--- src/rtl/bsg_upstream_link_arbiter_if.sv ---
// Requester/link bundle for the upstream link arbiter.
// The slave modport is the arbiter's view; the master modport is the core-side/link environment.
interface bsg_upstream_link_arbiter_if #(
   parameter int NUM_REQ    = 4,
   parameter int CREDIT_MAX = 8
);
   localparam int SRCW = $clog2(NUM_REQ);
   localparam int CW   = $clog2(CREDIT_MAX + 1);

   logic [NUM_REQ-1:0]    req_valid;
   logic [64*NUM_REQ-1:0] req_data;
   logic [NUM_REQ-1:0]    req_ready;
   logic                  io_token;
   logic                  link_valid;
   logic [63:0]           link_data;
   logic [SRCW-1:0]       link_src;
   logic                  link_ready;
   logic [CW-1:0]         credits;
   logic                  err_overflow;

   modport slave (
      input  req_valid, req_data, io_token, link_ready,
      output req_ready, link_valid, link_data, link_src, credits, err_overflow
   );

   modport master (
      output req_valid, req_data, io_token, link_ready,
      input  req_ready, link_valid, link_data, link_src, credits, err_overflow
   );
endinterface

--- src/rtl/bsg_upstream_link_arbiter.sv ---
// Round-robin, credit-gated arbiter sharing one upstream link among NUM_REQ requesters.
// Optional macro BSG_UPSTREAM_ARB_PRIO0_EN gives requester 0 absolute priority.
//
// state   | meaning
// --------+-------------------------------------------------------------
// ST_IDLE | no packet held; grant a requester when credits allow
// ST_BUSY | packet held on the link until the serializer takes it
module bsg_upstream_link_arbiter #(
   parameter int NUM_REQ       = 4,
   parameter int CREDIT_MAX    = 8,
   parameter int TOKEN_CREDITS = 4,
   parameter int PKT_CREDITS   = 2
) (
   input logic                       clk,
   input logic                       rst_n,
   bsg_upstream_link_arbiter_if.slave lif
);
   localparam int SRCW = $clog2(NUM_REQ);
   localparam int CW   = $clog2(CREDIT_MAX + 1);
   localparam int SW   = CW + 1;

   typedef enum logic {ST_IDLE, ST_BUSY} state_e;

   state_e             state_q, state_d;
   logic [SRCW-1:0]    rr_q, rr_d;
   logic [SRCW-1:0]    src_q, src_d;
   logic [63:0]        data_q, data_d;
   logic [CW-1:0]      credits_q, credits_d;
   logic               ovf_q, ovf_d;

   logic [NUM_REQ-1:0] win_oh;
   logic [SRCW-1:0]    win_idx;
   logic [SRCW-1:0]    idx_c;
   logic [63:0]        win_data;
   logic               win_found;
   logic               prio_win;
   logic               eligible;
   logic               grant;
   logic [SW-1:0]      credit_sum;

   // First valid requester above the rr pointer, wrapping around.
   always_comb begin
      win_oh    = '0;
      win_idx   = '0;
      idx_c     = '0;
      win_found = 1'b0;
      prio_win  = 1'b0;
`ifdef BSG_UPSTREAM_ARB_PRIO0_EN
      if (lif.req_valid[0]) begin
         win_oh[0] = 1'b1;
         win_found = 1'b1;
         prio_win  = 1'b1;
      end
`endif
      for (int k = 1; k <= NUM_REQ; k++) begin
         idx_c = SRCW'((int'(rr_q) + k) % NUM_REQ);
         if (!win_found && lif.req_valid[idx_c]) begin
            win_oh[idx_c] = 1'b1;
            win_idx       = idx_c;
            win_found     = 1'b1;
         end
      end
   end

   always_comb begin
      win_data = '0;
      for (int i = 0; i < NUM_REQ; i++) begin
         if (win_oh[i]) win_data = lif.req_data[i*64 +: 64];
      end
   end

   assign eligible = (|lif.req_valid) && (credits_q >= CW'(PKT_CREDITS));

   always_comb begin
      state_d       = state_q;
      rr_d          = rr_q;
      src_d         = src_q;
      data_d        = data_q;
      grant         = 1'b0;
      lif.req_ready = '0;
      case (state_q)
         ST_IDLE: begin
            if (eligible && win_found) begin
               grant         = 1'b1;
               lif.req_ready = win_oh;
               data_d        = win_data;
               src_d         = win_idx;
               if (!prio_win) rr_d = win_idx;
               state_d       = ST_BUSY;
            end
         end
         ST_BUSY: begin
            if (lif.link_ready) state_d = ST_IDLE;
         end
         default: state_d = ST_IDLE;
      endcase
   end

   // Net credit change is applied first, then saturated; the extra bit holds the overshoot.
   always_comb begin
      credits_d  = credits_q;
      ovf_d      = ovf_q;
      credit_sum = SW'(credits_q)
                 + (lif.io_token ? SW'(TOKEN_CREDITS) : '0)
                 - (grant ? SW'(PKT_CREDITS) : '0);
      if (credit_sum > SW'(CREDIT_MAX)) begin
         credits_d = CW'(CREDIT_MAX);
         ovf_d     = 1'b1;
      end else begin
         credits_d = credit_sum[CW-1:0];
      end
   end

   always_ff @(posedge clk or negedge rst_n) begin
      if (!rst_n) begin
         state_q   <= ST_IDLE;
         rr_q      <= SRCW'(NUM_REQ - 1);
         src_q     <= '0;
         data_q    <= '0;
         credits_q <= CW'(CREDIT_MAX);
         ovf_q     <= 1'b0;
      end else begin
         state_q   <= state_d;
         rr_q      <= rr_d;
         src_q     <= src_d;
         data_q    <= data_d;
         credits_q <= credits_d;
         ovf_q     <= ovf_d;
      end
   end

   assign lif.link_valid   = (state_q == ST_BUSY);
   assign lif.link_data    = data_q;
   assign lif.link_src     = src_q;
   assign lif.credits      = credits_q;
   assign lif.err_overflow = ovf_q;
endmodule

--- src/flat_wrapper.sv ---
// flat-port wrapper written by rule: the top's interface ports become plain ports
module bsg_upstream_link_arbiter_flat 
#(
   parameter int NUM_REQ       = 4,
   parameter int CREDIT_MAX    = 8,
   parameter int TOKEN_CREDITS = 4,
   parameter int PKT_CREDITS   = 2
)
  (clk, rst_n, lif_req_valid, lif_req_data, lif_io_token, lif_link_ready, lif_req_ready, lif_link_valid, lif_link_data, lif_link_src, lif_credits, lif_err_overflow);
  bsg_upstream_link_arbiter_if #(.NUM_REQ(NUM_REQ), .CREDIT_MAX(CREDIT_MAX)) lif_i ();
  input logic clk;
  input logic rst_n;
  input wire logic [$bits(lif_i.req_valid)-1:0] lif_req_valid;
  input wire logic [$bits(lif_i.req_data)-1:0] lif_req_data;
  input wire logic [$bits(lif_i.io_token)-1:0] lif_io_token;
  input wire logic [$bits(lif_i.link_ready)-1:0] lif_link_ready;
  output wire logic [$bits(lif_i.req_ready)-1:0] lif_req_ready;
  output wire logic [$bits(lif_i.link_valid)-1:0] lif_link_valid;
  output wire logic [$bits(lif_i.link_data)-1:0] lif_link_data;
  output wire logic [$bits(lif_i.link_src)-1:0] lif_link_src;
  output wire logic [$bits(lif_i.credits)-1:0] lif_credits;
  output wire logic [$bits(lif_i.err_overflow)-1:0] lif_err_overflow;
  assign lif_i.req_valid = lif_req_valid;
  assign lif_i.req_data = lif_req_data;
  assign lif_i.io_token = lif_io_token;
  assign lif_i.link_ready = lif_link_ready;
  assign lif_req_ready = lif_i.req_ready;
  assign lif_link_valid = lif_i.link_valid;
  assign lif_link_data = lif_i.link_data;
  assign lif_link_src = lif_i.link_src;
  assign lif_credits = lif_i.credits;
  assign lif_err_overflow = lif_i.err_overflow;
  bsg_upstream_link_arbiter #(.NUM_REQ(NUM_REQ), .CREDIT_MAX(CREDIT_MAX), .TOKEN_CREDITS(TOKEN_CREDITS), .PKT_CREDITS(PKT_CREDITS)) u_core (.clk(clk), .rst_n(rst_n), .lif(lif_i));
endmodule
--- config.mk ---
export PLATFORM = asap7
export DESIGN_NAME = bsg_upstream_link_arbiter_flat
export DESIGN_NICKNAME = d
export VERILOG_FILES = /design/src/rtl/bsg_upstream_link_arbiter_if.sv /design/src/rtl/bsg_upstream_link_arbiter.sv /design/src/flat_wrapper.sv
export SDC_FILE = /design/constraint.sdc
export NUM_CORES = 1
export LEC_CHECK = 0
export ABC_AREA = 0
export BUFFER_PORTS_ARGS = -buffer_cell BUFx2_ASAP7_75t_R
export CAP_MARGIN = 15
export CORE_ASPECT_RATIO = 0.75
export CORE_UTILIZATION = 51
export CORNER = TC
export CTS_CLUSTER_SIZE = 28
export DETAILED_ROUTE_END_ITERATION = 8
export PLACE_DENSITY = 0.95
export SETUP_SLACK_MARGIN = 40.0
export SLEW_MARGIN = 15
export SYNTH_ARGS = -nofsm -noshare
export SYNTH_HDL_FRONTEND = slang
export SYNTH_SLANG_ARGS = --single-unit
--- constraint.sdc ---
# times in ps, capacitances in fF
create_clock -name clk -period 880 [get_ports clk]
set_clock_uncertainty 20 [all_clocks]
set_input_delay 88 -clock clk [delete_from_list [all_inputs] [get_ports clk]]
set_output_delay 88 -clock clk [all_outputs]
set_load 1 [all_outputs]
--- asap7_excerpts/config.mk ---
# Some lines of asap7/config.mk
# A value set with ?= is a default, which the design's own settings replace.
export DONT_USE_CELLS          = *x1p*_ASAP7* *xp*_ASAP7*
export DONT_USE_CELLS          += SDF* ICG*
export MIN_ROUTING_LAYER       ?= M2
export MIN_CLK_ROUTING_LAYER   ?= M4
export MAX_ROUTING_LAYER       ?= M7
--- asap7_excerpts/tech.lef ---
# Some lines of asap7/lef/asap7_tech_1x_201209.lef
LAYER M1
  TYPE ROUTING ;
  DIRECTION VERTICAL ;
  PITCH 0.036 ;
  WIDTH 0.018 ;
END M1
LAYER M2
  TYPE ROUTING ;
  DIRECTION HORIZONTAL ;
  WIDTH 0.018 ;
  PITCH 0.045 0.036 ;
END M2
LAYER M3
  TYPE ROUTING ;
  DIRECTION VERTICAL ;
  PITCH 0.036 ;
  WIDTH 0.018 ;
END M3
LAYER M4
  TYPE ROUTING ;
  DIRECTION HORIZONTAL ;
  PITCH 0.048 ;
  WIDTH 0.024 ;
END M4
LAYER M5
  TYPE ROUTING ;
  DIRECTION VERTICAL ;
  PITCH 0.048 ;
  WIDTH 0.024 ;
END M5
LAYER M6
  TYPE ROUTING ;
  DIRECTION HORIZONTAL ;
  PITCH 0.064 ;
  WIDTH 0.032 ;
END M6
LAYER M7
  TYPE ROUTING ;
  DIRECTION VERTICAL ;
  PITCH 0.064 ;
  WIDTH 0.032 ;
  TYPE ROUTING ;
  DIRECTION VERTICAL ;
END M7
# Some lines of asap7/lef/asap7sc7p5t_28_R_1x_220121a.lef
SITE asap7sc7p5t
  CLASS CORE ;
  SIZE 0.054 BY 0.270 ;
END asap7sc7p5t
--- asap7_excerpts/setRC.tcl ---
# Some lines of asap7/setRC.tcl
# Resistance in kohm and capacitance in fF, per um of wire. Final timing uses extracted values instead.
set_layer_rc -layer M2 -resistance 4.62311E-02 -capacitance 1.84542E-01
set_layer_rc -layer M3 -resistance 3.63251E-02 -capacitance 1.53955E-01
set_layer_rc -layer M4 -resistance 2.03083E-02 -capacitance 1.89434E-01
set_layer_rc -layer M5 -resistance 1.93005E-02 -capacitance 1.71593E-01
set_layer_rc -layer M6 -resistance 1.18619E-02 -capacitance 1.76146E-01
set_layer_rc -layer M7 -resistance 1.25311E-02 -capacitance 1.47030E-01
set_wire_rc -signal -resistance 3.23151E-02 -capacitance 1.73323E-01
set_wire_rc -clock -resistance 5.13971E-02 -capacitance 1.44549E-01
--- asap7_excerpts/cells.lib ---
/* An excerpt, not the whole library; the values are those that the flow read. Cells: for some kinds
   of gate, the type with the most instances after synthesis of run 1. It also covers part of the
   worst setup path after synthesis of run 1. Delay tables are given for some arcs of that path, cut
   to the rows and columns near its slews and loads. Of an arc's conditions, only those that set its
   delay on the path are kept. Further tables are examples, with their first few index points only.
   Units and nominal conditions, the same in each file, are given once. Other cells, attributes and
   tables are omitted. */
/* asap7/lib/NLDM/asap7sc7p5t_AO_RVT_TT_nldm_211120.lib.gz */
library (asap7sc7p5t_AO_RVT_TT_nldm_211120) {
  delay_model : table_lookup;
  capacitive_load_unit (1,ff);
  leakage_power_unit : "1pW";
  time_unit : "1ps";
  voltage_unit : "1V";
  input_threshold_pct_fall : 50;
  input_threshold_pct_rise : 50;
  nom_temperature : 25;
  nom_voltage : 0.7;
  output_threshold_pct_fall : 50;
  output_threshold_pct_rise : 50;
  slew_lower_threshold_pct_fall : 10;
  slew_lower_threshold_pct_rise : 10;
  slew_upper_threshold_pct_fall : 90;
  slew_upper_threshold_pct_rise : 90;
  operating_conditions (PVT_0P7V_25C) {
    process : 1;
    temperature : 25;
    voltage : 0.7;
  }
  lu_table_template (delay_template_7x7_x1) {
    variable_1 : input_net_transition;
    variable_2 : total_output_net_capacitance;
  }
  cell (AOI21x1_ASAP7_75t_R) {
    area : 0.11664;
    leakage_power () {
      value : 126.959;
    }
    pin (Y) {
      direction : output;
      function : "(!A1 * !B) + (!A2 * !B)";
      timing () {
        related_pin : "A2";
        timing_sense : negative_unate;
        timing_type : combinational;
        cell_rise (delay_template_7x7_x1) {
          index_1 ("10, 20, 40");
          index_2 ("1.44, 2.88");
          values ( \
            "14.4887, 20.0967", \
            "17.1697, 22.8172", \
            "21.3561, 27.8388" \
          );
        }
      }
    }
    pin (A1) {
      direction : input;
      capacitance : 1.11252;
      rise_capacitance : 1.09883;
      fall_capacitance : 1.11252;
    }
    pin (A2) {
      direction : input;
      capacitance : 0.963289;
      rise_capacitance : 0.963289;
      fall_capacitance : 0.962465;
    }
    pin (B) {
      direction : input;
      capacitance : 1.13437;
      rise_capacitance : 1.13437;
      fall_capacitance : 1.1324;
    }
  }
}
/* asap7/lib/NLDM/asap7sc7p5t_INVBUF_RVT_TT_nldm_220122.lib.gz */
library (asap7sc7p5t_INVBUF_RVT_TT_nldm_211120) {
  lu_table_template (delay_template_7x7_x1) {
    variable_1 : input_net_transition;
    variable_2 : total_output_net_capacitance;
  }
  power_lut_template (power_template_7x7_x1) {
    variable_1 : input_transition_time;
    variable_2 : total_output_net_capacitance;
  }
  cell (BUFx4f_ASAP7_75t_R) {
    area : 0.11664;
    pin (Y) {
      direction : output;
      function : "A";
      timing () {
        related_pin : "A";
        timing_sense : positive_unate;
        timing_type : combinational;
        cell_fall (delay_template_7x7_x1) {
          index_1 ("5, 10");
          index_2 ("2.88, 5.76");
          values ( \
            "17.5583, 20.5875", \
            "19.3682, 22.2991" \
          );
        }
      }
    }
    pin (A) {
      direction : input;
      capacitance : 1.00419;
      rise_capacitance : 1.00419;
      fall_capacitance : 1.00375;
    }
  }
  cell (INVx1_ASAP7_75t_R) {
    area : 0.04374;
    leakage_power () {
      value : 51.1588;
    }
    pin (Y) {
      direction : output;
      function : "!A";
      internal_power () {
        related_pin : "A";
        rise_power (power_template_7x7_x1) {
          index_1 ("5, 10, 20");
          index_2 ("0.72, 1.44, 2.88");
          values ( \
            "0.121576, 0.124757, 0.126906", \
            "0.116237, 0.119238, 0.120157", \
            "0.114365, 0.116262, 0.120033" \
          );
        }
      }
    }
    pin (A) {
      direction : input;
      capacitance : 0.619928;
      rise_capacitance : 0.619928;
      fall_capacitance : 0.619647;
    }
  }
}
/* asap7/lib/NLDM/asap7sc7p5t_OA_RVT_TT_nldm_211120.lib.gz */
library (asap7sc7p5t_OA_RVT_TT_nldm_211120) {
  lu_table_template (delay_template_7x7_x1) {
    variable_1 : input_net_transition;
    variable_2 : total_output_net_capacitance;
  }
  cell (OA222x2_ASAP7_75t_R) {
    area : 0.17496;
    leakage_power () {
      value : 208.511;
    }
    pin (Y) {
      direction : output;
      function : "(A1 * B1 * C1) + (A1 * B1 * C2) + (A1 * B2 * C1) + (A1 * B2 * C2) + (A2 * B1 * C1) + (A2 * B1 * C2) + (A2 * B2 * C1) + (A2 * B2 * C2)";
    }
    pin (A1) {
      direction : input;
      capacitance : 0.589071;
      rise_capacitance : 0.588953;
      fall_capacitance : 0.589071;
    }
    pin (A2) {
      direction : input;
      capacitance : 0.54543;
      rise_capacitance : 0.538624;
      fall_capacitance : 0.54543;
    }
    pin (B1) {
      direction : input;
      capacitance : 0.544597;
      rise_capacitance : 0.544597;
      fall_capacitance : 0.538149;
    }
    pin (B2) {
      direction : input;
      capacitance : 0.498912;
      rise_capacitance : 0.497985;
      fall_capacitance : 0.498912;
    }
    pin (C1) {
      direction : input;
      capacitance : 0.548482;
      rise_capacitance : 0.548482;
      fall_capacitance : 0.541228;
    }
    pin (C2) {
      direction : input;
      capacitance : 0.515187;
      rise_capacitance : 0.515187;
      fall_capacitance : 0.514814;
    }
  }
  cell (OA31x2_ASAP7_75t_R) {
    area : 0.2187;
    pin (Y) {
      direction : output;
      function : "(A1 * B1) + (A2 * B1) + (A3 * B1)";
      timing () {
        related_pin : "B1";
        timing_sense : positive_unate;
        timing_type : combinational;
        when : "(A1 * !A2 * !A3)";
        cell_fall (delay_template_7x7_x1) {
          index_1 ("10, 20, 40");
          index_2 ("1.44, 2.88");
          values ( \
            "28.1482, 32.2877", \
            "31.9345, 36.0596", \
            "39.3241, 43.4521" \
          );
        }
      }
    }
    pin (A1) {
      direction : input;
      capacitance : 0.881756;
      rise_capacitance : 0.865563;
      fall_capacitance : 0.881756;
    }
    pin (A2) {
      direction : input;
      capacitance : 0.886317;
      rise_capacitance : 0.871746;
      fall_capacitance : 0.886317;
    }
    pin (A3) {
      direction : input;
      capacitance : 1.06364;
      rise_capacitance : 1.06364;
      fall_capacitance : 1.06217;
    }
    pin (B1) {
      direction : input;
      capacitance : 0.5018;
      rise_capacitance : 0.5018;
      fall_capacitance : 0.494049;
    }
  }
}
/* asap7/lib/NLDM/asap7sc7p5t_SEQ_RVT_TT_nldm_220123.lib */
library (asap7sc7p5t_SEQ_RVT_TT_nldm_220123) {
  power_lut_template (passive_power_template_7x1) {
    variable_1 : input_transition_time;
  }
  cell (DFFASRHQNx1_ASAP7_75t_R) {
    area : 0.37908;
    leakage_power () {
      value : 288.555;
    }
    pin (QN) {
      direction : output;
      function : "IQN";
    }
    pin (CLK) {
      direction : input;
      capacitance : 0.462899;
      rise_capacitance : 0.462899;
      fall_capacitance : 0.461096;
      internal_power () {
        when : "(!D * !RESETN * !SETN * !QN)";
        rise_power (passive_power_template_7x1) {
          index_1 ("5, 10, 20");
          values ( \
            "0.267014, 0.264108, 0.259228" \
          );
        }
      }
    }
    pin (D) {
      direction : input;
      capacitance : 0.561679;
      rise_capacitance : 0.561679;
      fall_capacitance : 0.558755;
    }
    pin (RESETN) {
      direction : input;
      capacitance : 0.73979;
      rise_capacitance : 0.73979;
      fall_capacitance : 0.737324;
    }
    pin (SETN) {
      direction : input;
      capacitance : 1.07945;
      rise_capacitance : 1.07724;
      fall_capacitance : 1.07945;
    }
    ff (IQN,IQNN) {
      clear : "!SETN";
      clocked_on : "CLK";
      next_state : "!D";
      preset : "!RESETN";
    }
  }
}
/* asap7/lib/NLDM/asap7sc7p5t_SIMPLE_RVT_TT_nldm_211120.lib.gz */
library (asap7sc7p5t_SIMPLE_RVT_TT_nldm_211120) {
  lu_table_template (delay_template_7x7_x1) {
    variable_1 : input_net_transition;
    variable_2 : total_output_net_capacitance;
  }
  cell (AND2x2_ASAP7_75t_R) {
    area : 0.08748;
    pin (Y) {
      direction : output;
      function : "(A * B)";
      timing () {
        related_pin : "B";
        timing_sense : positive_unate;
        timing_type : combinational;
        cell_rise (delay_template_7x7_x1) {
          index_1 ("20, 40, 80");
          index_2 ("1.44, 2.88");
          values ( \
            "24.0901, 27.6689", \
            "29.1856, 32.8519", \
            "35.9253, 39.6315" \
          );
        }
      }
    }
    pin (A) {
      direction : input;
      capacitance : 0.483326;
      rise_capacitance : 0.483326;
      fall_capacitance : 0.470103;
    }
    pin (B) {
      direction : input;
      capacitance : 0.526322;
      rise_capacitance : 0.526025;
      fall_capacitance : 0.526322;
    }
  }
  cell (OR3x1_ASAP7_75t_R) {
    area : 0.08748;
    pin (Y) {
      direction : output;
      function : "(A) + (B) + (C)";
      timing () {
        related_pin : "C";
        timing_sense : positive_unate;
        timing_type : combinational;
        cell_fall (delay_template_7x7_x1) {
          index_1 ("10, 20");
          index_2 ("0.72, 1.44, 2.88");
          values ( \
            "29.074, 32.6708, 38.621", \
            "31.1625, 34.7543, 40.6799" \
          );
        }
      }
    }
    pin (A) {
      direction : input;
      capacitance : 0.591509;
      rise_capacitance : 0.591509;
      fall_capacitance : 0.589412;
    }
    pin (B) {
      direction : input;
      capacitance : 0.553062;
      rise_capacitance : 0.541743;
      fall_capacitance : 0.553062;
    }
    pin (C) {
      direction : input;
      capacitance : 0.553348;
      rise_capacitance : 0.540973;
      fall_capacitance : 0.553348;
    }
  }
}
# After elaboration in Yosys (flattened, before gate mapping)
# Index checks and enable logic that the tools add are counted.
[classes] order_cmp=10 mux=41 bitwise=4 n_addsub=6 reduce_logical=14
[op_table] op="$mux W64" n=4
[op_table] op="$mux W4" n=7
[op_table] op="$mux W1" n=15
[op_table] op="$lt A2 B3 Y1 const B" n=4
[op_table] op="$or A4 B4 Y4" n=3
[op_table] op="$mux W2" n=5
[op_table] op="$logic_and A1 B1 Y1" n=9
[op_table] op="$bmux W1 S2" n=4
[op_table] op="$demux W1 S2" n=4
[op_table] op="$ge A2 B1 Y1 const B" n=4
[op_table] op="$add A4 B5 Y5" n=1
[op_table] op="$gt A5 B4 Y1 const B" n=1
[op_table] op="$sub A5 B5 Y5" n=1
[op_table] op="$add A2 B1 Y2 const B" n=2
[op_table] op="$add A2 B2 Y2 const B" n=2
[op_table] op="$ge A4 B2 Y1 const B" n=1
[op_table] op="$reduce_or A4 Y1" n=1
[op_table] op="$logic_not A1 Y1" n=3
[op_table] op="$mux W3" n=1
[op_table] op="$pmux W1 S2" n=1
[op_table] op="$reduce_and A2 Y1" n=1
[op_table] op="$not A1 Y1" n=1
[word_totals] elab_cells=81 in_bits=264 output_inout_bits=76 ff_bits=74

# Longest topological paths before layout
# Gate-level depths: netlist of run 1.
[depth] ltp_word=20 ltp_mapped=8

# Worst setup path after synthesis of run 1
# No wires, ideal clock.
[synth_timing] path_kind="input to output" start="input port lif_req_valid[1]" end="output port lif_req_ready[3]" cell_stages=7 n_path_buf=3 required_ps=772.0 t_arrival_ps=276.2 path_slack_ps=495.8 cell_sequence="BUFx4f -> OR3x1 -> OA31x2 -> AOI21x1 -> BUFx3 -> BUFx3 -> AND2x2"
[synth_via] elab_chain_len=15
[synth_lines] element="from (decl)" line_no="flat_wrapper.sv:13" source="input wire logic [$bits(lif_i.req_valid)-1:0] lif_req_valid;"
[synth_lines] element="$bmux W1 S2" line_no="bsg_upstream_link_arbiter.sv:57" source="if (!win_found && lif.req_valid[idx_c]) begin"
[synth_lines] element="$mux W1 (implied by the code)" line_no="bsg_upstream_link_arbiter.sv:57"
[synth_lines] element="$mux W1" line_no="bsg_upstream_link_arbiter.sv:57"
[synth_lines] element="$logic_not A1 Y1" line_no="bsg_upstream_link_arbiter.sv:57"
[synth_lines] element="$logic_and A1 B1 Y1" line_no="bsg_upstream_link_arbiter.sv:57"
[synth_lines] element="$mux W1" line_no="bsg_upstream_link_arbiter.sv:57"
[synth_lines] element="$logic_not A1 Y1" line_no="bsg_upstream_link_arbiter.sv:57"
[synth_lines] element="$logic_and A1 B1 Y1" line_no="bsg_upstream_link_arbiter.sv:57"
[synth_lines] element="$mux W1" line_no="bsg_upstream_link_arbiter.sv:57"
[synth_lines] element="$logic_not A1 Y1" line_no="bsg_upstream_link_arbiter.sv:57"
[synth_lines] element="$logic_and A1 B1 Y1" line_no="bsg_upstream_link_arbiter.sv:57"
[synth_lines] element="$mux W1" line_no="bsg_upstream_link_arbiter.sv:57"
[synth_lines] element="$logic_and A1 B1 Y1" line_no="bsg_upstream_link_arbiter.sv:83" source="if (eligible && win_found) begin"
[synth_lines] element="$mux W4 *" line_no="bsg_upstream_link_arbiter.sv:83"
[synth_lines] element="$mux W4 *" line_no="bsg_upstream_link_arbiter.sv:81" source="case (state_q)"
[synth_lines] element="to (decl)" line_no="flat_wrapper.sv:17" source="output wire logic [$bits(lif_i.req_ready)-1:0] lif_req_ready;"
# Mark *: on every way between the ends. The rest lies on a longest branch, timed or not. The select of a mux whose other input is x is not followed.

# Worst setup path after layout of run 1
[layout_timing] start="register u_core.rr_q[1]" end="output port lif_req_ready[2]"
[layout_via] elab_chain_len=16
[layout_lines] element="from (decl)" line_no="bsg_upstream_link_arbiter.sv:25" source="logic [SRCW-1:0] rr_q, rr_d;"
[layout_lines] element="from (signal assigned)" line_no="bsg_upstream_link_arbiter.sv:117" source="rr_q <= SRCW'(NUM_REQ - 1);"
[layout_lines] element="from (signal assigned)" line_no="bsg_upstream_link_arbiter.sv:124" source="rr_q <= rr_d;"
[layout_lines] element="parallel branches: the longest is 14 deep, another holds $lt A2 B3 Y1"
[layout_lines] element="$mux W4 *" line_no="bsg_upstream_link_arbiter.sv:83"
[layout_lines] element="$mux W4 *" line_no="bsg_upstream_link_arbiter.sv:81"
# Every way passes the cells marked *. The select of a mux whose other input is x is not followed.

# The excerpt's cells in the synthesized netlist of run 1
[synth_cell_usage] cell="INVx1" n=267 total_area_um2=11.679
[synth_cell_usage] cell="DFFASRHQNx1" n=73 total_area_um2=27.673
[synth_cell_usage] cell="AOI21x1" n=67 total_area_um2=7.815
[synth_cell_usage] cell="OA222x2" n=64 total_area_um2=11.197
[synth_cell_usage] cell="OR3x1" n=4 total_area_um2=0.350
[synth_cell_usage] cell="BUFx4f" n=3 total_area_um2=0.350
[synth_cell_usage] cell="AND2x2" n=3 total_area_um2=0.262
[synth_cell_usage] cell="OA31x2" n=1 total_area_um2=0.219
[synth_cell_usage] cell="other types (22)" n=155 total_area_um2=18.094
[synth_cell_usage] cell="all cells" n=637 total_area_um2=77.638

# Cell delays on the worst setup path before layout of run 1
# No wires, ideal clock.
[synth_launch] path_kind="input to output" input_arrival_ps=88.0
[synth_path_arcs] cell="BUFx4f" pins="A -> Y" edges="fall -> fall" input_transition_ps=0.0 load_cap_fF=5.60 arc_delay_ps=18.7 out_arrival_ps=106.7
[synth_path_arcs] cell="OR3x1" pins="C -> Y" edges="fall -> fall" input_transition_ps=14.0 load_cap_fF=0.49 arc_delay_ps=28.8 out_arrival_ps=135.5
[synth_path_arcs] cell="OA31x2" pins="B1 -> Y" edges="fall -> fall" input_transition_ps=10.5 load_cap_fF=1.53 arc_delay_ps=28.6 out_arrival_ps=164.1
[synth_path_arcs] cell="AOI21x1" pins="A2 -> Y" edges="fall -> rise" input_transition_ps=13.7 load_cap_fF=2.23 arc_delay_ps=18.6 out_arrival_ps=182.7
[synth_path_arcs] cell="BUFx3" pins="A -> Y" edges="rise -> rise" input_transition_ps=27.2 load_cap_fF=8.97 arc_delay_ps=33.3 out_arrival_ps=215.9
[synth_path_arcs] cell="BUFx3" pins="A -> Y" edges="rise -> rise" input_transition_ps=30.4 load_cap_fF=9.20 arc_delay_ps=34.4 out_arrival_ps=250.4
[synth_path_arcs] cell="AND2x2" pins="B -> Y" edges="rise -> rise" input_transition_ps=31.2 load_cap_fF=1.00 arc_delay_ps=25.8 out_arrival_ps=276.2
[synth_capture] t_arrival_ps=276.2 required_ps=772.0 path_slack_ps=495.8

==> impl_summary.txt, run 1 <==
----------------------------------------------------
[Critical path]
  Critical path capture point type ... output port
  Required time of the critical path ... 772 ps
  Crit-path max FO ... 65
  CP arrival ... 403 ps
  Worst setup SP type ... register
  Critical path class ... register to output port

[Synth]
  Instance count of the mapped netlist ... 637
  Synth Cell Area ... 77.6 sq um
  Post-synthesis share of cell area spent on xor and xnor gates ... 0
  Portion of the post-synthesis area used by sequential elements ... 0.356
  Cell taking the most area after synthesis ... DFFASRHQNx1_ASAP7_75t_R
  Synth unique cells ... 30
  Area fraction of the dominant cell type after synthesis ... 0.356
  Synthesized area divided by synthesized cell count ... 0.122 sq um
  Largest cells by area after synthesis ... DFFASRHQNx1_ASAP7_75t_R (36%), INVx1_ASAP7_75t_R (15%), OA222x2_ASAP7_75t_R (14%)
  Adder-cell area share of the yosys netlist ... 0
  Flop and latch count out of synthesis ... 73
  Fraction of the mapped netlist area in compound gates ... 0.400
  Dominant combinational cell family by area after synthesis ... compound AO/OA/AOI/OAI gates
  Area fraction in and, or, nand and nor cells after synthesis ... 0.0364
  Yosys warnings ... 1

[Detailed routing]
  Iteration-0 DRC count of the detailed router ... 187
  Routed length on M2 ... 658 um
  Iteration count of the initial detailed-routing pass ... 4
  Wire length on M4 ... 403 um
  Number of vias per cell ... 6.72
  Total detailed-routing wirelength ... 2250 um
  Post-route DRC ... 0
  Routed vias ... 7390
  Wire length per cell ... 2.04 um
  Routed wl M3 ... 977 um
  Antenna viol nets, final ... 0

[STA]
  Final setup slack of the worst path ... 369 ps
  Max-Slew Margin vs Limit ... 0.185
  Number of pins with negative max-slew slack in the final report ... 0
  Final-report setup violation count ... 0
  Tightest Pin Transition ... 261 ps
  Total Negative Setup Slacks ... 0 ps
  Achievable frequency ... 1960 MHz
  Crit share post-route ... 0.580
  Count of endpoints failing hold in the final timing report ... 0
  Clock period minus worst slack ... 511 ps
  RSZ-0062 raised after global routing ... false

[Global routing]
  Number of global-route vias before repair ... 7010
  First-pass GRT wire length ... 3410 um
  Total routing resource utilization after global routing ... 0.128
  Largest net degree at the start of global routing ... 74
  Overflow left after global routing ... 0

[Clock tree]
  Insertion delay of the later-clocked pin in the worst-skew pair ... 62 ps
  Clock tree buffer depth ... 2
  Number of CTS-inserted buffers ... 9
  Number of resized instances in the post-cts repair step ... 0
  Clk sink count ... 73
  Clk Tree Root Cell ... BUFx4_ASAP7_75t_R
  Post-CTS Repair Setup Buffers ... 0
  Clock tree from TritonCTS ... built
  H-tree levels ... 3
  Clock input transition at the sequential cells of the worst setup and hold paths ... 24 ps
  Post-CTS Hold Buffers ... 0

[Cells and area]
  Synth-to-layout area growth ... 36.7%
  Number of antenna cells inserted ... 0
  Share of cells above drive strength 1 ... 0.430
  Layout net count ... 1281

[Pwr]
  Maximum resistive drop on vdd ... 0.00300 V
  Power per unit of standard cell area ... 6600 nW/um^2
  Reported leakage power ... 0.0696 uW
  Total Power Consumption ... 700 uW

[Place]
  Routability cong. ... 0.559
  Worst setup timing slack at the placement stage ... 411 ps
  Count of buffers inserted at the top-level ports ... 338
  Placed wire-length estimate after detailed placement ... 1770 um

[Status]
  Run status ... complete, no violations

[Flow run]
  Max Cap Viol ... 0

[Hold path]
  Classification of the worst-slack hold path ... input port to register

[Die]
  Number of top-level pins ... 340
  Core ar. ... 150 sq um
  Floorplan row count ... 39
  Area of the die ... 206 sq um
  Starting Density ... 0.519
  Die extent in y ... 12.7 um
  Width of the die ... 16.2 um

----------------------------------------------------
-- where the power goes --
group          switching [uW]  leakage, uW  total, uW  internal, uW
Combinational             217       0.0537        404           187
Sequential               45.5       0.0134        224           178
Clock                    35.0      0.00246       72.7          37.7
Total                     297       0.0696        700           403
-- sequential cells by signal (all words and copies together), names as in the netlist --
register,count
u_core.lif.credits,3
u_core.lif.err_overflow,1
u_core.lif.link_data,64
u_core.lif.link_src,2
u_core.lif.link_valid,1
u_core.rr_q,2
-- layout make-up --
cell class | count | area (sq um)
Multi-Input combinational cell | 247 | 33.9
Clock inverter | 3 | 0.219
Fill cell | 762 | 43.4
Tie cell | 74 | 3.24
Sequential cell | 73 | 27.7
Timing Repair Buffer | 344 | 25.3
Clock buffer | 13 | 1.71
Inverter | 268 | 11.7
Tap cell | 78 | 2.27
-- critical path, stage by stage, from the launching register on --
cell and delay (ps):
DFFASRHQNx1_ASAP7_75t_R 91, INVx2_ASAP7_75t_R 33, OR2x2_ASAP7_75t_R 28, AO221x2_ASAP7_75t_R 118
NOR2x1_ASAP7_75t_R 33, BUFx2_ASAP7_75t_R 30
-- cells in the mapped netlist (all sizes together) --
cell type  instances
AND2               4
AND3               3
AND4               2
AO21               9
AO221              3
AOI21             67
AOI211             1
AOI22             64
BUF               47
DFFASRHQN         73
INV              268
NAND2              7
NAND3              2
NOR2               3
OA21               4
OA211              1
OA222             64
OA31               1
OAI21              5
OR2                2
OR3                4
OR4                1
TIEHI              1
TIELO              1
-- layout by cell type (no fill, tap or decap), types with 2 or more instances in the layout --
master and n:
OR3x1_ASAP7_75t_R 4, OA21x2_ASAP7_75t_R 4, BUFx6f_ASAP7_75t_R 3, OA222x2_ASAP7_75t_R 64, AND3x1_ASAP7_75t_R 3, TIEHIx1_ASAP7_75t_R 73
OAI21x1_ASAP7_75t_R 5, AND2x2_ASAP7_75t_R 3, BUFx10_ASAP7_75t_R 3, INVx3_ASAP7_75t_R 3, NOR2x1_ASAP7_75t_R 3, OR2x2_ASAP7_75t_R 2
BUFx3_ASAP7_75t_R 3, INVx1_ASAP7_75t_R 267, AO221x1_ASAP7_75t_R 2, AOI22x1_ASAP7_75t_R 64, NAND2x1_ASAP7_75t_R 7, AO21x1_ASAP7_75t_R 9
BUFx4_ASAP7_75t_R 9, DFFASRHQNx1_ASAP7_75t_R 73, BUFx2_ASAP7_75t_R 338, AND4x1_ASAP7_75t_R 2, AOI21x1_ASAP7_75t_R 67
-- through the flow --
step,utilization,hold slack [ps],cells,cell area (sq um)
2_1_floorplan,-,33.7,709,80.8
3_3_place_gp,0.697,36.3,1084,104
3_5_place_dp,0.697,36.7,1084,104
4_1_cts,0.709,9.86,1100,106
5_1_grt,0.709,8.33,1100,106
6_report,0.709,11.8,1100,106
-- final timing paths --
kind	cells after the start	endpoint	slack [ps]	startpoint
setup / recovery	5	lif_req_ready[2]	369	u_core.rr_q[1]$_DFFE_PN1P_
hold / removal	2	u_core.lif.link_valid$_DFF_PN0_	12	lif_link_ready
setup reg to reg	6	u_core.rr_q[1]$_DFFE_PN1P_	389	u_core.lif.credits[3]$_DFF_PN1_
hold reg to reg	1	u_core.lif.link_data[14]$_DFFE_PN0P_	36	u_core.lif.link_data[14]$_DFFE_PN0P_
max in group asynchronous	2	u_core.lif.credits[3]$_DFF_PN1_	679	rst_n
min in group asynchronous	2	u_core.lif.link_data[38]$_DFFE_PN0P_	46	rst_n
-- logic make-up after synthesis --
logic type,Yosys count
DFF,73
AOI/OAI and AO/OA,219
other,2
and+or+nand+nor,28
buffers and inverters,315
-- metal layers --
| metal | vias to the layer above | global-route usage | part of all wire |
|---|---|---|---|
| M6 | 0 | 0 | 0 |
| M2 | 3660 | 0.273 | 0.29 |
| M5 | 0 | 0.0673 | 0.092 |
| M4 | 217 | 0.0621 | 0.18 |
| M3 | 732 | 0.235 | 0.44 |
| M1 | 2781 | - | - |
| M7 | - | 0 | 0 |
No activity file was read; power rests on OpenSTA's default activity.
==> run 2, diff against run 1 <==
--- a/config.mk
+++ b/config.mk
@@ -9,11 +9,11 @@
 export BUFFER_PORTS_ARGS = -buffer_cell BUFx2_ASAP7_75t_R
 export CAP_MARGIN = 15
 export CORE_ASPECT_RATIO = 0.75
-export CORE_UTILIZATION = 51
+export CORE_UTILIZATION = 43
 export CORNER = TC
 export CTS_CLUSTER_SIZE = 28
 export DETAILED_ROUTE_END_ITERATION = 8
-export PLACE_DENSITY = 0.95
+export PLACE_DENSITY = 0.89
 export SETUP_SLACK_MARGIN = 40.0
 export SLEW_MARGIN = 15
 export SYNTH_ARGS = -nofsm -noshare
==> constraint.sdc (replaced) <==
# times in ps, capacitances in fF
create_clock -name clk -period 460 [get_ports clk]
set_clock_uncertainty 20 [all_clocks]
set_input_delay 46 -clock clk [delete_from_list [all_inputs] [get_ports clk]]
set_output_delay 46 -clock clk [all_outputs]
set_load 1 [all_outputs]
==> run 2 against run 1 <==
First-iteration DRC count is 18% lower. Cell count up 13%. Hold slack worse by 9.4 ps. Core utilization down 4.5 points. Critical path depth shrank 1. Combinational power grew 130%. Via count is 9.1% higher. Global-route usage down 0.64 points. Sequential cell count did not move. Highest routed layer unchanged.
==> impl_summary.txt, run 2 (synthesis gave the netlist of run 1 again) <==
----------------------------------------------------
[Global routing]
  Largest net degree at the start of global routing ... 66 (-11%)
  Number of global-route vias before repair ... 7718 (+10%)
  Total routing resource utilization after global routing ... 0.122 (-0.00642)
  First-pass GRT wire length ... 3710 um (+8.7%)
  Overflow left after global routing ... 0 (unchanged)

[Clock tree]
  Clk sink count ... 73 (unchanged)
  Insertion delay of the later-clocked pin in the worst-skew pair ... 63 ps (about the same)
  Clock tree from TritonCTS ... built
  Number of resized instances in the post-cts repair step ... 0 (unchanged)
  H-tree levels ... 3 (unchanged)
  Clock input transition at the sequential cells of the worst setup and hold paths ... 22 ps (-2 ps)
  Clk Tree Root Cell ... BUFx4_ASAP7_75t_R
  Clock tree buffer depth ... 2 (unchanged)
  Number of CTS-inserted buffers ... 9 (unchanged)

[STA]
  Clock period minus worst slack ... 397 ps
  RSZ-0062 raised after global routing ... false
  Max-Slew Margin vs Limit ... 0.377 (+0.192)
  Crit share post-route ... 0.862
  Achievable frequency ... 2520 MHz
  Count of endpoints failing hold in the final timing report ... 0 (unchanged)
  Number of pins with negative max-slew slack in the final report ... 0 (unchanged)
  Total Negative Setup Slacks ... 0 ps (unchanged)
  Final-report setup violation count ... 0 (unchanged)
  Tightest Pin Transition ... 199 ps (-61.5 ps)

[Cells and area]
  Layout net count ... 1420 (+11%)
  Non-filler cells, final ... 1242 (+13%)
  Synth-to-layout area growth ... 50.0%
  Post-Route Utilization ... 0.665 (-0.0446)
  Most common cell after layout, fill and taps aside ... BUFx2_ASAP7_75t_R
  Commonest cells after routing, fill and taps aside ... BUFx2_ASAP7_75t_R (464), INVx1_ASAP7_75t_R (267), DFFASRHQNx1_ASAP7_75t_R (73), TIEHIx1_ASAP7_75t_R (73), AOI21x1_ASAP7_75t_R (67)
  Share of cells above drive strength 1 ... 0.497 (+0.0670)
  Number of antenna cells inserted ... 0 (unchanged)
  Max FFs per register ... 64 (unchanged)
  Post-route cell area ... 116 sq um (+9.7%)

[Detailed routing]
  Routed length on M2 ... 748 um (+14%)
  Routed vias ... 8064 (+9.1%)
  Antenna viol nets, final ... 0 (unchanged)
  Post-route DRC ... 0 (unchanged)
  Wire length on M4 ... 400 um (-0.74%)
  Total detailed-routing wirelength ... 2460 um (+9.5%)
  Iteration-0 DRC count of the detailed router ... 154 (-18%)
  Top layer used by detailed routing ... M5
  Iteration count of the initial detailed-routing pass ... 4 (unchanged)
  Routed wl M3 ... 1110 um (+14%)
  Number of vias per cell ... 6.49 (-3.4%)
  Wire length per cell ... 1.98 um (-3.0%)

[Die]
  Width of the die ... 17.5 um (+7.8%)
  Area of the die ... 239 sq um (+16%)
  Die extent in y ... 13.6 um (+7.5%)
  Starting Density ... 0.443 (-0.0759)
  Core ar. ... 175 sq um (+17%)
  Number of top-level pins ... 340 (unchanged)
  Floorplan row count ... 42 (+7.7%)

[Critical path]
  Crit-path max cell delay ... 88 ps (-30 ps)
  Buf/Inv on CP ... 1 (-1)
  Crit-path max FO ... 26 (-60%)
  Worst setup SP type ... register
  Critical path class ... register to output port
  CP arrival ... 331 ps (-72 ps)
  Required time of the critical path ... 394 ps (-378 ps)
  Critical path capture point type ... output port
  Gate family responsible for the most delay along the worst path ... simple AND/OR/NAND/NOR gates
  Slowest cell on the critical path ... DFFASRHQNx1_ASAP7_75t_R
  Critical path cell sequence ... NAND3x1 -> NAND3x2 -> NOR2x1 -> BUFx2

[Place]
  Placed Instance Area ... 105 sq um (+1.0%)
  Placed wire-length estimate after detailed placement ... 1840 um (+3.5%)
  Count of placed standard cells including taps ... 1098 (+1.3%)
  Routability cong. ... 0.560 (+0.16%)
  Count of buffers inserted at the top-level ports ... 338 (unchanged)

[Status]
  Run status ... complete, no violations

[Pwr]
  Maximum resistive drop on vdd ... 0.00676 V (+120%)
  Power per unit of standard cell area ... 12500 nW/um^2 (+90%)
  Reported leakage power ... 0.0797 uW (+15%)

[Flow run]
  Max Cap Viol ... 0 (unchanged)

[Hold path]
  Classification of the worst-slack hold path ... input port to register

----------------------------------------------------
-- run 2: cell types whose count changed in the layout (fill, tap and decap cells not counted) --
| cell | previous run | this run |
|---|---|---|
| BUFx6f_ASAP7_75t_R | 3 | 5 |
| BUFx10_ASAP7_75t_R | 3 | 1 |
| BUFx2_ASAP7_75t_R | 338 | 464 |
| BUFx3_ASAP7_75t_R | 3 | 14 |
| BUFx8_ASAP7_75t_R | 1 | 3 |
| INVx3_ASAP7_75t_R | 3 | 0 |
-- run 2: power by group --
part | switching [uW] | leakage (uW) | internal (uW)
Clock | 61.7 | 0.00186 | 59.0
Combinational | 459 | 0.0644 | 452
Sequential | 83.1 | 0.0134 | 341
Total | 604 | 0.0797 | 852
-- run 2: final timing paths --
| kind | start | to | slack, ps | depth (start not counted) |
|---|---|---|---|---|
| max | u_core.lif.credits[3]$_DFF_PN1_ | lif_req_ready[2] | 63 | 4 |
| min | lif_req_data[149] | u_core.lif.link_data[21]$_DFFE_PN0P_ | 2 | 4 |
| max reg2reg | u_core.lif.credits[3]$_DFF_PN1_ | u_core.lif.link_data[60]$_DFFE_PN0P_ | 72 | 6 |
| min reg2reg | u_core.lif.err_overflow$_DFFE_PN0N_ | u_core.lif.err_overflow$_DFFE_PN0N_ | 36 | 1 |
| max in group asynchronous | rst_n | u_core.lif.link_data[3]$_DFFE_PN0P_ | 297 | 3 |
| min in group asynchronous | rst_n | u_core.lif.link_data[34]$_DFFE_PN0P_ | 6 | 2 |
-- run 2: final cells by class --
cell class,instances,area [sq um]
fillers,842,58.7
tie cells,74,3.24
repair buffers,483,35.9
clock buffers,13,1.52
multi-input cells,247,33.9
flip-flops and latches,73,27.7
well taps,84,2.45
inverters,268,11.7
-- run 2: what timing repair did --
action                                  CTS  global route
setup buffers                             0             6
endpoints found under the setup margin    0             2
hold buffers                            117             8
endpoints found under the hold margin    83             6
-- run 2: layer usage --
layer / global-route usage / up-vias
M1: - / 3056
M3: 0.237 / 794
M2: 0.257 / 4002
M5: 0.0519 / 0
M4: 0.0528 / 212
M6: 0 / 0
M7: 0 / -
-- run 2: per-stage QoR --
stage               setup slack (ps)  hold WS, ps  power, uW
floorplan                        154       -0.668       1010
global placement                98.4         36.0       1190
detailed placement              94.2         35.6       1200
CTS                             41.2        0.215       1430
global route                    53.0        0.109       1510
finish                          63.4         2.38       1460
-- run 2: worst reg2reg max path: cells and delay by family (launching register included) --
| family | cells | stage delay (ps) |
|---|---|---|
| and+or+nand+nor | 2 | 117 |
| DFF | 1 | 88 |
| AOI/OAI and AO/OA | 2 | 61 |
| buffers and inverters | 2 | 85 |
==> run 3, diff against run 2 <==
--- a/config.mk
+++ b/config.mk
@@ -8,12 +8,14 @@
 export ABC_AREA = 0
 export BUFFER_PORTS_ARGS = -buffer_cell BUFx2_ASAP7_75t_R
 export CAP_MARGIN = 15
+export CELL_PAD_IN_SITES_DETAIL_PLACEMENT = 1
+export CELL_PAD_IN_SITES_GLOBAL_PLACEMENT = 2
 export CORE_ASPECT_RATIO = 0.75
-export CORE_UTILIZATION = 43
+export CORE_UTILIZATION = 24
 export CORNER = TC
 export CTS_CLUSTER_SIZE = 28
 export DETAILED_ROUTE_END_ITERATION = 8
-export PLACE_DENSITY = 0.89
+export PLACE_DENSITY = 0.88
 export SETUP_SLACK_MARGIN = 40.0
 export SLEW_MARGIN = 15
 export SYNTH_ARGS = -nofsm -noshare
==> run 3 against run 2 <==
Combinational power up 4.7%. Total power up 4.0%. Critical path depth up 2. Die area up 68%. Global-route usage down 3.3 points. Largest power group unchanged. Cell count up 8.2%. Sequential cell count unchanged. Largest cell class unchanged.
==> impl_summary.txt, run 3 (synthesis gave the netlist of run 1 again) <==
----------------------------------------------------
[Status]
  Run status ... complete, no violations

[Global routing]
  First-pass GRT wire length ... 4430 um (+19%)
  Largest net degree at the start of global routing ... 59 (-11%)
  Number of global-route vias before repair ... 8728 (+13%)
  Overflow left after global routing ... 0 (unchanged)
  Total routing resource utilization after global routing ... 0.0885 (-0.0333)

[Detailed routing]
  Wire length per cell ... 2.18 um (+10%)
  Post-route DRC ... 0 (unchanged)
  Routed vias ... 8345 (+3.5%)
  Iteration-0 DRC count of the detailed router ... 117 (-24%)
  Number of vias per cell ... 6.21 (-4.4%)
  Iteration count of the initial detailed-routing pass ... 3 (-1)
  Total detailed-routing wirelength ... 2930 um (+19%)
  Antenna viol nets, final ... 0 (unchanged)

[Clock tree]
  Number of CTS-inserted buffers ... 9 (unchanged)
  Insertion delay of the later-clocked pin in the worst-skew pair ... 64 ps (about the same)
  H-tree levels ... 3 (unchanged)
  Clk sink count ... 73 (unchanged)
  Clock tree from TritonCTS ... built
  Clock tree buffer depth ... 2 (unchanged)
  Clk Tree Root Cell ... BUFx4_ASAP7_75t_R
  Number of resized instances in the post-cts repair step ... 0 (unchanged)
  Clock input transition at the sequential cells of the worst setup and hold paths ... 24 ps (+2 ps)

[STA]
  Clock period minus worst slack ... 389 ps (-7.67 ps)
  Hold slack ... 8.76 ps (+6.38 ps)
  Number of pins with negative max-slew slack in the final report ... 0 (unchanged)
  Tightest Pin Transition ... 135 ps (-64.2 ps)
  Final setup slack of the worst path ... 71.1 ps (+7.67 ps)
  Count of endpoints failing hold in the final timing report ... 0 (unchanged)
  Achievable frequency ... 2570 MHz (+2.0%)
  RSZ-0062 raised after global routing ... false
  Final-report setup violation count ... 0 (unchanged)
  Crit share post-route ... 0.845 (-0.0167)
  Max-Slew Margin vs Limit ... 0.578 (+0.201)
  Total Negative Setup Slacks ... 0 ps (unchanged)

[Critical path]
  Buf/Inv on CP ... 3 (+2)
  CP arrival ... 323 ps (-8 ps)
  Worst r2r src ... u_core.lif.credits[3]$_DFF_PN1_
  Worst setup SP type ... register
  Gate family responsible for the most delay along the worst path ... buffers and inverters
  Required time of the critical path ... 394 ps (about the same)
  Critical path capture point type ... output port
  Critical path class ... register to output port
  Crit-path max cell delay ... 73 ps (-15 ps)
  Crit-path max FO ... 38 (+46%)
  Slowest cell on the critical path ... DFFASRHQNx1_ASAP7_75t_R
  Critical Path Source ... u_core.rr_q[0]$_DFFE_PN1P_
  Critical path cell sequence ... BUFx6f -> AO21x1 -> AO221x2 -> BUFx3 -> NOR2x1 -> BUFx2

[Place]
  Routability cong. ... 0.546 (-2.6%)
  Worst setup timing slack at the placement stage ... 101 ps (+6.48 ps)
  Placed wire-length estimate after detailed placement ... 2160 um (+18%)
  Placed Instance Area ... 106 sq um (+0.91%)
  Count of buffers inserted at the top-level ports ... 338 (unchanged)

[Pwr]
  Maximum resistive drop on vdd ... 0.00382 V (-43%)
  Power per unit of standard cell area ... 12300 nW/um^2 (-1.3%)
  Reported leakage power ... 0.0849 uW (+6.6%)

[Cells and area]
  Share of cells above drive strength 1 ... 0.526 (+0.0295)
  Commonest cells after routing, fill and taps aside ... BUFx2_ASAP7_75t_R (535), INVx1_ASAP7_75t_R (267), DFFASRHQNx1_ASAP7_75t_R (73), TIEHIx1_ASAP7_75t_R (73), AOI21x1_ASAP7_75t_R (67)
  Most common cell after layout, fill and taps aside ... BUFx2_ASAP7_75t_R
  Max FFs per register ... 64 (unchanged)
  Number of antenna cells inserted ... 0 (unchanged)
  Final-layout fill cell count ... 2173 (+160%)
  Post-route cell area ... 123 sq um (+5.4%)
  Layout net count ... 1491 (+5.0%)
  Synth-to-layout area growth ... 58.1%
  Post-Route Utilization ... 0.385 (-0.280)

[Die]
  Area of the die ... 400 sq um (+68%)
  Width of the die ... 22.8 um (+30%)
  Core ar. ... 319 sq um (+82%)
  Floorplan row count ... 57 (+36%)
  Die extent in y ... 17.6 um (+29%)
  Number of top-level pins ... 340 (unchanged)
  Starting Density ... 0.243 (-0.200)

[Hold path]
  Classification of the worst-slack hold path ... input port to register
  Startpoint of the tightest hold check path ... lif_io_token

[Flow run]
  Max Cap Viol ... 0 (unchanged)

----------------------------------------------------
## run 3: cell types whose count changed in the layout (fill, tap and decap cells not counted), sizes merged
cell / previous run / this run
BUF: 496 / 567
INV: 268 / 269
## run 3: where the power goes
group	switching [uW]	leakage, uW	internal, uW
Combinational	475	0.0692	479
Clock	68.3	0.00231	70.5
Sequential	80.5	0.0134	341
## run 3: area by class of cell
class	count	area [sq um]	share of cell area
repair buffers	554	41.1	0.335
multi-input cells	247	33.9	0.276
flip-flops and latches	73	27.7	0.225
inverters	268	11.7	0.0956
well taps	114	3.32	0.0271
tie cells	74	3.24	0.0264
clock buffers	13	1.71	0.0139
clock inverters	1	0.0729	0.000594
## run 3: path summary, 6_finish.rpt
check | to | slack (ps) | cells past startpoint
max reg2reg | u_core.lif.link_data[6]$_DFFE_PN0P_ | 81 | 6
min | u_core.lif.err_overflow$_DFFE_PN0N_ | 9 | 4
max | lif_req_ready[2] | 71 | 6
min reg2reg | u_core.lif.err_overflow$_DFFE_PN0N_ | 36 | 1
max in group asynchronous | u_core.lif.link_data[27]$_DFFE_PN0P_ | 329 | 5
min in group asynchronous | u_core.rr_q[0]$_DFFE_PN1P_ | 11 | 4
## run 3: worst min-delay path, cell delays in order
cell	delay, ps
BUFx2_ASAP7_75t_R	16
NAND2x1_ASAP7_75t_R	18
AO21x1_ASAP7_75t_R	22
NAND2x1_ASAP7_75t_R	8
## run 3: stage by stage
| stage | total power (uW) | cells |
|---|---|---|
| 2_1_floorplan | 1010 | 709 |
| 3_3_place_gp | 1210 | 1129 |
| 3_5_place_dp | 1220 | 1129 |
| 4_1_cts | 1520 | 1344 |
| 5_1_grt | 1590 | 1344 |
| 6_report | 1510 | 1344 |
## run 3: what timing repair did
action                                 in CTS  in global routing
setup endpoints to repair                   3                  0
endpoints found under the hold margin      86                  0
hold buffers                              197                  0
setup buffers                               4                  0
## run 3: metal layers
layer,track usage,wire length [um],part of all wire,up-vias
M1,-,-,-,3199
M2,0.193,1100,0.38,4384
M3,0.167,1270,0.43,536
M4,0.0408,343,0.12,222
M5,0.0350,217,0.074,2
M6,0,0,0,2
M7,0,0,0,-
